File: src/rtl/spi_pkg.sv
// Shared definitions for the spi register port and the flash read sequencer:
// register offsets, sequencer state encoding and default flash opcodes.
package spi_pkg;

  localparam logic [2:0] SPI_DATA_END = 3'd0;
  localparam logic [2:0] SPI_DATA     = 3'd1;
  localparam logic [2:0] SPI_READY    = 3'd2;
  localparam logic [2:0] SPI_INT      = 3'd3;
  localparam logic [2:0] SPI_CFG      = 3'd4;

  localparam logic [7:0] DEFAULT_CMD  = 8'h03;
  localparam logic [7:0] DEFAULT_FILL = 8'hFF;

  typedef enum logic [2:0] {
    ST_IDLE,
    ST_CMD,
    ST_GAP,
    ST_WAIT,
    ST_ADDR,
    ST_FILLB,
    ST_CAPT,
    ST_PRES
  } state_t;

endpackage

File: src/rtl/spi_flash_reader.sv
// Flash read sequencer: masters the spi register port to send opcode, address
// and fill bytes, and streams the received bytes out with valid/ready.
module spi_flash_reader
  import spi_pkg::*;
#(
  parameter logic [7:0] CMD        = DEFAULT_CMD,
  parameter int         ADDR_BYTES = 3,
  parameter logic [7:0] FILL       = DEFAULT_FILL
) (
  input  logic        clk,
  input  logic        reset,
  input  logic        req_valid,
  output logic        req_ready,
  input  logic [1:0]  req_dev,
  input  logic [23:0] req_addr,
  input  logic [7:0]  req_len,
  output logic        rd_valid,
  input  logic        rd_ready,
  output logic [7:0]  rd_data,
  output logic        rd_last,
  output logic        busy,
  output logic [2:0]  spi_addr,
  output logic [7:0]  spi_wdata,
  input  logic [7:0]  spi_rdata,
  output logic [1:0]  spi_sel,
  output logic        spi_read,
  output logic        spi_write,
  input  logic        spi_int
);

  // Address is left-aligned so the next byte to send is always [23:16].
  localparam int         ADDR_SHIFT = 8 * (3 - ADDR_BYTES);
  localparam logic [1:0] ADDR_CNT   = 2'(ADDR_BYTES);

  state_t      state_reg, state_next;
  logic [1:0]  dev_reg;
  logic [23:0] addr_reg;
  logic [1:0]  addr_left_reg;
  logic        data_phase_reg;
  logic [8:0]  remaining_reg;
  logic [7:0]  rd_data_reg;
  logic        rd_last_reg;
  logic        last_byte;

  assign last_byte = (remaining_reg == 9'd1);

  always_ff @(posedge clk) begin
    if (reset) state_reg <= ST_IDLE;
    else       state_reg <= state_next;
  end

  always_comb begin
    state_next = state_reg;
    case (state_reg)
      ST_IDLE:  if (req_valid) state_next = ST_CMD;
      ST_CMD,
      ST_ADDR,
      ST_FILLB: state_next = ST_GAP;
      // spi_int may still be stale from the previous byte here
      ST_GAP:   state_next = ST_WAIT;
      ST_WAIT: begin
        if (spi_int) begin
          if (addr_left_reg != 2'd0) state_next = ST_ADDR;
          else if (!data_phase_reg)  state_next = ST_FILLB;
          else                       state_next = ST_CAPT;
        end
      end
      ST_CAPT:  state_next = ST_PRES;
      ST_PRES:  if (rd_ready) state_next = rd_last_reg ? ST_IDLE : ST_FILLB;
      default:  state_next = ST_IDLE;
    endcase
  end

  always_comb begin
    spi_write = 1'b0;
    spi_read  = 1'b0;
    spi_addr  = SPI_DATA_END;
    spi_wdata = 8'h00;
    case (state_reg)
      ST_CMD: begin
        spi_write = 1'b1;
        spi_addr  = SPI_DATA_END;
        spi_wdata = CMD;
      end
      ST_ADDR: begin
        spi_write = 1'b1;
        spi_addr  = SPI_DATA;
        spi_wdata = addr_reg[23:16];
      end
      ST_FILLB: begin
        spi_write = 1'b1;
        spi_addr  = SPI_DATA;
        spi_wdata = FILL;
      end
      ST_CAPT: begin
        // Reading the end register on the final byte releases chip select.
        if (last_byte) begin
          spi_read = 1'b1;
          spi_addr = SPI_DATA_END;
        end else begin
          spi_addr = SPI_DATA;
        end
      end
      default: ;
    endcase
  end

  always_ff @(posedge clk) begin
    if (reset) begin
      dev_reg        <= 2'd0;
      addr_reg       <= 24'd0;
      addr_left_reg  <= 2'd0;
      data_phase_reg <= 1'b0;
      remaining_reg  <= 9'd0;
      rd_data_reg    <= 8'h00;
      rd_last_reg    <= 1'b0;
    end else begin
      case (state_reg)
        ST_IDLE: begin
          if (req_valid) begin
            dev_reg        <= req_dev;
            addr_reg       <= req_addr << ADDR_SHIFT;
            addr_left_reg  <= ADDR_CNT;
            data_phase_reg <= 1'b0;
            remaining_reg  <= (req_len == 8'd0) ? 9'd256 : {1'b0, req_len};
            rd_last_reg    <= 1'b0;
          end
        end
        ST_ADDR: begin
          addr_reg      <= addr_reg << 8;
          addr_left_reg <= addr_left_reg - 2'd1;
        end
        ST_FILLB: data_phase_reg <= 1'b1;
        ST_CAPT: begin
          rd_data_reg <= spi_rdata;
          rd_last_reg <= last_byte;
        end
        ST_PRES: begin
          if (rd_ready) begin
            remaining_reg <= remaining_reg - 9'd1;
            rd_last_reg   <= 1'b0;
          end
        end
        default: ;
      endcase
    end
  end

  assign req_ready = (state_reg == ST_IDLE);
  assign busy      = (state_reg != ST_IDLE);
  assign rd_valid  = (state_reg == ST_PRES);
  assign rd_data   = rd_data_reg;
  assign rd_last   = rd_last_reg;
  assign spi_sel   = dev_reg;

endmodule

File: config.mk
export PLATFORM = ihp-sg13g2
export DESIGN_NAME = spi_flash_reader
export DESIGN_NICKNAME = d
export VERILOG_FILES = /design/src/rtl/spi_pkg.sv /design/src/rtl/spi_flash_reader.sv
export SDC_FILE = /design/constraint.sdc
export NUM_CORES = 1
export LEC_CHECK = 0
export ABC_AREA = 1
export ABC_CLOCK_PERIOD_IN_PS = 1800
export BUFFER_PORTS_ARGS = -buffer_cell sg13g2_buf_2
export CORE_UTILIZATION = 60
export CTS_BUF_LIST = sg13g2_buf_8
export CTS_CLUSTER_DIAMETER = 200
export DETAILED_ROUTE_END_ITERATION = 10
export GPL_TIMING_DRIVEN = 0
export PLACE_DENSITY = 0.95
export SYNTH_ARGS = -nofsm -noshare
export SYNTH_HDL_FRONTEND = slang
export SYNTH_SLANG_ARGS = --single-unit
File: constraint.sdc
create_clock -name clk -period 1.8 [get_ports clk]
set_input_delay 0.36 -clock clk [delete_from_list [all_inputs] [get_ports clk]]
set_output_delay 0.36 -clock clk [all_outputs]
set_load 0.05 [all_outputs]
==> flow_summary.yaml, run 1 <==
status:
  status: "complete, no violations"
final_layout:
  nets: 551
  area_growth_pct: 27.5
  layout-drive-gt1-share_pct: 27.8
  diodes: 0
  largest_register_ffs: 24
  fin_util_pct: 79.6
  fin_cells: 508
clocking:
  cts.sinks: 50
  cts_buffers: 9
  cts.clk_slew.worst_paths_ps: 30
  clock_latency_ps: 170
  cts.hold.buffers_added: 0
  htree_levels: 3
  cts_tree: "done"
  cts-root-buf: "buf_8"
  clockBufferDepth: 2
power_and_ir_drop:
  ir_drop_mv: 7.64
  power.total_uw: 3320
  p_leak_uw: 0.160
  cellPowerDensity_nw_per_um2: 493
synthesis:
  syn_inst: 351
  synth.top_cells.by_count: "o21ai_1 (52), dfrbpq_1 (50), a21oi_1 (49), inv_1 (48), nand2_1 (34)"
  synth-main-ff-cell: "dfrbpq_1"
  netlist_area_um2: 5270
  ys_seq_area_share_pct: 46.5
  yosysTopAreaCell: "dfrbpq_1"
  ys_warn_count: 1
  synth_top_area_share_pct: 46.5
  ys_types: 27
  synth.avg_cell_area_um2: 15.0
  yosysMostFrequentCell: "o21ai_1"
  yosys-top-cells-area: "dfrbpq_1 (46%), o21ai_1 (8.9%), a21oi_1 (8.4%), inv_1 (5.0%), a21oi_2 (4.7%)"
  ys_seq_elements: 50
placed_design:
  dp_cells: 491
  place_congestion: 0.516
  portBuffers: 70
  place_ws_ps: -165
  dpl.hpwl_um: 9160
route:
  drtIter0Drc: 247
  metal4_length_um: 747
  wirelength_um: 11500
  drc_errors: 0
  wl_metal3_um: 4790
  vias_per_cell: 5.58
  wl_per_cell_um: 22.7
  dr.pass1.iters: 4
  vias: 2837
  wl_metal2_um: 6010
  ant_nets: 0
global_routing:
  track_usage_pct: 9.58
  grt_remaining_overflow: 0
  grt_pass1_vias: 2724
  grt_pass1_wl_um: 17600
  grt_max_degree: 9
  antenna_found_initial: 0
timing:
  drv_slew: 0
  skew_ps: 4.39
  finalCritPeriodShare_pct: 95.6
  hold_viol_final: 0
  worst_pin_slew_ps: 252
  drv_fanout: 0
  max_freq_mhz: 581
  final.setup.worst_slack_ps: 78.9
  min_period_ps: 1720
  relSlewSlack_pct: 89.9
  finalSetupTns_ps: 0
  setup_viol: 0
worst_setup_path:
  rr_worst_depth: 11
  end_kind: "output pin"
  crit_fanout: 8
  reg2reg_slack_ps: 100
  cp-start-kind: "register"
  cp.required_ps: 1440
  worstSetupPathType: "reg2out"
  arrival_ps: 1360
floorplanning:
  die_w_um: 129
  die_area_um2: 16600
  start_util_pct: 62.4
  rows: 24
  die_h_um: 129
  core_area_um2: 8450
  nWellTaps: 0
  pin_count: 74
flow_run:
  drv_cap: 0
hold_path:
  holdCritPathClass: "reg2reg"
  whs_path_depth: 2
[critical path, stage by stage (launching register included)]
cell and delay [ps]:
dfrbpq_1 210, buf_16 90, buf_2 140, nor2_2 90, buf_4 130, buf_1 110
buf_4 130, inv_1 50, nor2_1 110, buf_8 130
[power by group]
group,switching [uW],total [uW],internal (uW)
clock,292,670,378
sequential,74.5,1810,1740
combinational,487,831,344
total,853,3320,2460
[final cells by class]
| class | count | area, um^2 |
|---|---|---|
| clock inverter | 6 | 32.7 |
| inverter | 52 | 312 |
| fill | 345 | 1730 |
| tie | 52 | 377 |
| timing repair buffer | 92 | 840 |
| sequential | 50 | 2450 |
| multi-input combinational | 227 | 2120 |
| buffer | 20 | 381 |
| clock buffer | 9 | 212 |
[kinds of logic (layout without fill, tap and decap cells)]
| logic type | after synthesis | count (layout) | share of synthesized area [%] |
|---|---|---|---|
| compound gates | 119 | 119 | 22.3 |
| simple gates | 108 | 108 | 17.9 |
| buf+inv | 72 | 179 | 13.1 |
| flops | 50 | 50 | 46.5 |
| other cells | 2 | 52 | 0.275 |
[path summary, 6_finish.rpt]
path / startpoint / to
worst max-delay path: state_reg[0] / spi_read
worst min-delay path: addr_reg[13] / addr_reg[13]
worst max register to register: state_reg[0] / addr_reg[22]
worst min register to register: addr_reg[13] / addr_reg[13]
[per-layer routing]
layer / vias to the layer above / global-route usage [%] / part of all wire (%)
Metal1: 1448 / - / -
Metal2: 1259 / 26.3 / 52
Metal3: 130 / 13.5 / 41
Metal4: 0 / 0.115 / 6.5
Metal5: - / 0 / 0
[placed cells by master, fill, tap and decap left out, types with 3 or more instances in the layout]
master and instances:
a21oi_1 49, a21oi_2 17, buf_1 21, buf_16 3, buf_2 75, buf_4 6
buf_8 16, dfrbpq_1 50, inv_1 54, nand2_1 34, nand2_2 13, nand2b_1 4
nand3_1 14, nor2_1 15, nor2_2 5, nor2b_1 8, nor3_1 9, o21ai_1 52
tiehi 50
[repair_timing]
item | CTS | global route
setup buffers | 1 | 1
pin swaps | 1 | 2
setup endpoints to repair | 22 | 18
gates resized for setup | 7 | 6
[through the flow]
stage | hold slack (ps) | area, um^2
6_report | 298 | 6720
3_5_place_dp | 289 | 6420
3_3_place_gp | 282 | 6270
4_1_cts | 298 | 6690
2_1_floorplan | 269 | 5640
5_1_grt | 316 | 6720
Note: power is estimated with default switching activity, not from simulation.
==> run 2: changes to the inputs <==
- CELL_PAD_IN_SITES_DETAIL_PLACEMENT: not set -> 1
- CELL_PAD_IN_SITES_GLOBAL_PLACEMENT: not set -> 1
- CORE_UTILIZATION: 60 -> 25
- CTS_CLUSTER_DIAMETER: 200 -> not set
- PLACE_DENSITY: 0.95 -> 0.58
==> run 2 against run 1 <==
- critical path depth is 2 higher
- clock skew is 1.3 ps lower
- critical path type is now reg2reg
- largest cell class unchanged
- die area is 96% higher
- global-route usage is 4.1 points lower
- core utilization is 47 points lower
==> flow_summary.yaml, run 2 (synthesis gave the netlist of run 1 again) <==
floorplanning:
  die_w_um: 180
  core_area_um2: 20800
  die_area_um2: 32500
  die_h_um: 180
  nWellTaps: 0
  rows: 38
  start_util_pct: 25.3
  pin_count: 74
clocking:
  cts-root-buf: "buf_8"
  cts_buffers: 9
  cts.clk_slew.worst_paths_ps: 30
  clock_latency_ps: 180
  cts_tree: "done"
  cts.sinks: 50
  clockBufferDepth: 2
  htree_levels: 3
power_and_ir_drop:
  ir_drop_mv: 6.17
  p_leak_uw: 0.868
  cellPowerDensity_nw_per_um2: 493
worst_setup_path:
  cp-start-kind: "register"
  rr_worst_depth: 11
  crit_fanout: 8
  arrival_ps: 1700
  reg2reg_slack_ps: 150
  reg2reg_from: "state_reg[0]"
  reg2reg_to: "addr_reg[21]"
  end_kind: "register"
  worstSetupPathType: "reg2reg"
  cp.required_ps: 1850
global_routing:
  track_usage_pct: 5.46
  grt_pass1_vias: 3002
  grt_max_degree: 9
  grt_pass1_wl_um: 20200
  grt_remaining_overflow: 0
  antenna_found_initial: 0
final_layout:
  largest_register_ffs: 24
  layout-drive-gt1-share_pct: 27.8
  diodes: 0
  fin_util_pct: 32.3
  final_cell_mix: "buf_2 (74), inv_1 (54), o21ai_1 (52)"
  nets: 550
  area_growth_pct: 27.5
  final_common_cell: "buf_2"
timing:
  drv_slew: 0
  drv_fanout: 0
  relSlewSlack_pct: 89.0
  min_period_ps: 1650
  setup_viol: 0
  skew_ps: 3.07
  max_freq_mhz: 606
  finalSetupTns_ps: 0
  hold_viol_final: 0
  finalCritPeriodShare_pct: 91.7
  rsz0062_at_grt: "no"
  worst_pin_slew_ps: 277
route:
  dr.pass1.iters: 4
  vias: 2604
  drc_errors: 0
  ant_nets: 0
  wirelength_um: 12800
  vias_per_cell: 5.14
  drtIter0Drc: 102
  wl_per_cell_um: 25.2
hold_path:
  whs_path_depth: 2
  hp-start: "addr_reg[18]"
  min_to: "addr_reg[18]"
  holdCritPathClass: "reg2reg"
placed_design:
  dpl.hpwl_um: 10700
  portBuffers: 70
  place_congestion: 0.511
flow_run:
  drv_cap: 0
status:
  status: "complete, no violations"
run 2: cell types whose count changed in the layout (fill, tap and decap cells not counted), sizes merged:
cell and change:
buf -1
run 2: worst max path at each step:
| stage | end | cells past startpoint | start | slack [ps] |
|---|---|---|---|---|
| 2_1_floorplan | spi_sel[0] | 6 | state_reg[0] | 380 |
| 3_3_place_gp | spi_read | 6 | state_reg[1] | 170 |
| 3_5_place_dp | addr_reg[5] | 11 | state_reg[0] | -180 |
| 4_1_cts | remaining_reg[8] | 12 | state_reg[0] | 20 |
| 5_1_grt | addr_reg[21] | 11 | state_reg[0] | 10 |
| 6_report | addr_reg[21] | 11 | state_reg[0] | 150 |
run 2: cell type report:
cell class	count	area (um^2)
multi-input cells	227	2120
fillers	1576	14100
repair buffers	91	840
plain buffers	20	381
clock buffers	9	212
inverters	52	312
tie cells	52	377
flip-flops and latches	50	2450
clock inverters	6	32.7
run 2: stage by stage:
step	total power, uW	setup slack (ps)	std cells	hold WS (ps)	area (um^2)
after floorplan	2410	381	401	269	5640
after global placement	2610	171	471	283	6270
after detailed placement	2660	-176	491	287	6420
after CTS	3350	15.0	506	296	6710
after global routing	3490	14.7	507	302	6720
final	3320	149	507	294	6720
run 2: what timing repair did:
| action | CTS | global route |
|---|---|---|
| setup buffers | 0 | 1 |
| pin swaps | 1 | 1 |
| hold buffers | 0 | 0 |
| setup endpoints to repair | 25 | 24 |
| resized for setup | 10 | 4 |
| hold endpoints to repair | 0 | 0 |
run 2: worst max-delay path, cell delays in order, from the launching register on:
cell and delay [ps]:
dfrbpq_1 200, buf_16 80, buf_4 100, nor3_2 160
nand2_2 120, nand3_1 80, buf_8 90, buf_2 180
buf_16 120, buf_1 190, o21ai_1 130, a21oi_2 70
run 2: report_power, final:
| part | total [uW] | switching [uW] | internal [uW] |
|---|---|---|---|
| Sequential | 1810 | 69.0 | 1740 |
| Combinational | 830 | 487 | 344 |
| Clock | 677 | 298 | 378 |
run 2: metal layers:
| layer | track usage (%) | vias to the layer above | wire [um] |
|---|---|---|---|
| Metal1 | - | 1446 | - |
| Metal2 | 13.9 | 1146 | 7090 |
| Metal3 | 8.54 | 12 | 5650 |
| Metal4 | 0 | 0 | 38 |
| Metal5 | 0 | - | 0 |
==> run 3: changes to the inputs <==
- CORE_ASPECT_RATIO: not set -> 1.4
==> run 3 against run 2 <==
- flip-flop and latch count stayed put
- via count rose by 0.23%
- critical path depth fell by 2
- clock power hardly changed
- worst hold slack gained 2.5 ps
- clock skew shrank 1.1 ps
- critical path type is now reg2out
- highest routed layer unchanged
==> flow_summary.yaml, run 3 (synthesis gave the netlist of run 1 again) <==
status:
  status: "complete, no violations"
worst_setup_path:
  worstSetupPathType: "reg2out"
  reg2reg_to: "remaining_reg[5]"
  crit_fanout: 8
  rr_worst_depth: 12
  crit_chain: "buf_16 -> buf_4 -> nor2_2 -> buf_4 -> buf_1 -> buf_4 -> inv_1 -> nor2_1 -> buf_8"
  reg2reg_slack_ps: 190
  cp-start-kind: "register"
  cp.required_ps: 1440
  end_kind: "output pin"
  cp_common_cell: "buf_4"
  cpMaxStageDelayCell: "dfrbpq_1"
  arrival_ps: 1300
  reg2reg_from: "state_reg[0]"
  slowest_delay_ps: 200
route:
  drtIter0Drc: 82
  vias: 2610
  ant_nets: 0
  vias_per_cell: 5.12
  drc_errors: 0
  wl_metal2_um: 8050
  metal4_length_um: 56
  wirelength_um: 13500
  wl_per_cell_um: 26.5
  wl_metal3_um: 5390
  dr.pass1.iters: 4
hold_path:
  holdCritPathClass: "reg2reg"
  hp-start: "addr_reg[14]"
  whs_path_depth: 2
  min_to: "addr_reg[14]"
power_and_ir_drop:
  comb_power_share_pct: 25.6
  swShare_pct: 26.1
  intPower_uw: 2470
  ir_drop_mv: 9.11
  seq_power_share_pct: 54.2
  p_leak_uw: 0.866
  pwr-share-clk_pct: 20.2
  cellPowerDensity_nw_per_um2: 497
  p_sw_uw: 874
final_layout:
  layout-drive-gt1-share_pct: 28.0
  diodes: 0
  largest_register_ffs: 24
  nets: 553
  fin_cells: 510
  final_common_cell: "buf_2"
  final_cell_mix: "buf_2 (76), inv_1 (54), o21ai_1 (52)"
  area_growth_pct: 27.8
clocking:
  cts.sinks: 50
  cts_buffers: 9
  cts.clk_slew.worst_paths_ps: 30
  htree_levels: 3
  clock_latency_ps: 180
  cts_tree: "done"
  cts-root-buf: "buf_8"
  clockBufferDepth: 2
floorplanning:
  die_area_um2: 32600
  core_area_um2: 20800
  rows: 45
  die_w_um: 158
  pin_count: 74
  nWellTaps: 0
  die_h_um: 207
  start_util_pct: 25.3
timing:
  hold_viol_final: 0
  rsz0062_at_grt: "no"
  min_period_ps: 1660
  worst_pin_slew_ps: 279
  setup_viol: 0
  finalSetupTns_ps: 0
  drv_slew: 0
  drv_fanout: 0
  relSlewSlack_pct: 88.9
  finalCritPeriodShare_pct: 92.3
  skew_ps: 1.97
  max_freq_mhz: 602
placed_design:
  portBuffers: 70
  place_congestion: 0.506
  dpl.hpwl_um: 11200
  dp_cells: 491
global_routing:
  antenna_found_initial: 0
  track_usage_pct: 5.68
  grt_remaining_overflow: 0
  grt_pass1_wl_um: 20100
  grt_pass1_vias: 2843
  grt_max_degree: 9
flow_run:
  drv_cap: 0
[run 3: metal layers]
metal / up-vias / part of all wire [%] / track usage (%)
Metal1: 1455 / - / -
Metal2: 1144 / 60 / 15.2
Metal3: 11 / 40 / 8.19
Metal4: 0 / 0.41 / 0
Metal5: - / 0 / 0
[run 3: area by class of cell]
type                       instances  area [um^2]
buffer                            20          381
multi-input combinational        227         2120
tie                               52          377
inverter                          52          312
sequential                        50         2450
fill                            1582        14100
clock inverter                     6         32.7
timing repair buffer              94          856
clock buffer                       9          212
[run 3: critical path, delay by kind of cell, from the launching register on]
kind / cells / cell delay (ps)
flip-flops: 1 / 200
buffers and inverters: 7 / 720
AND/OR/NAND/NOR: 2 / 180
[run 3: power by group through the flow]
stage	Sequential, uW	Combinational (uW)	Clock [uW]
floorplan	1820	593	0
global placement	1820	794	0
detailed placement	1830	850	0
CTS	1810	852	706
global route	1830	939	752
finish	1810	857	677
[run 3: repair_timing]
| item | 4_1_cts | 5_1_grt |
|---|---|---|
| resized for setup | 8 | 7 |
| setup buffers | 1 | 3 |
| pin swaps | 1 | 1 |
| hold buffers | 0 | 0 |
| setup endpoints to repair | 28 | 25 |
[run 3: per-stage QoR]
step	setup slack, ps	util [%]	hold WS, ps	cell area [um^2]	power (uW)
2_1_floorplan	381	-	269	5640	2410
3_3_place_gp	187	30.1	284	6270	2610
3_5_place_dp	-222	30.8	285	6420	2680
4_1_cts	2.30	32.1	295	6690	3370
5_1_grt	9.52	32.4	307	6740	3520
6_report	138	32.4	297	6740	3350
[run 3: worst max-delay path by stage]
stage | from | endpoint | slack, ps
global placement | state_reg[1] | spi_read | 190
floorplan | state_reg[0] | spi_sel[0] | 380
CTS | state_reg[0] | addr_reg[4] | 2
detailed placement | state_reg[0] | addr_reg[4] | -220
finish | state_reg[0] | spi_read | 140
global route | state_reg[0] | spi_read | 10
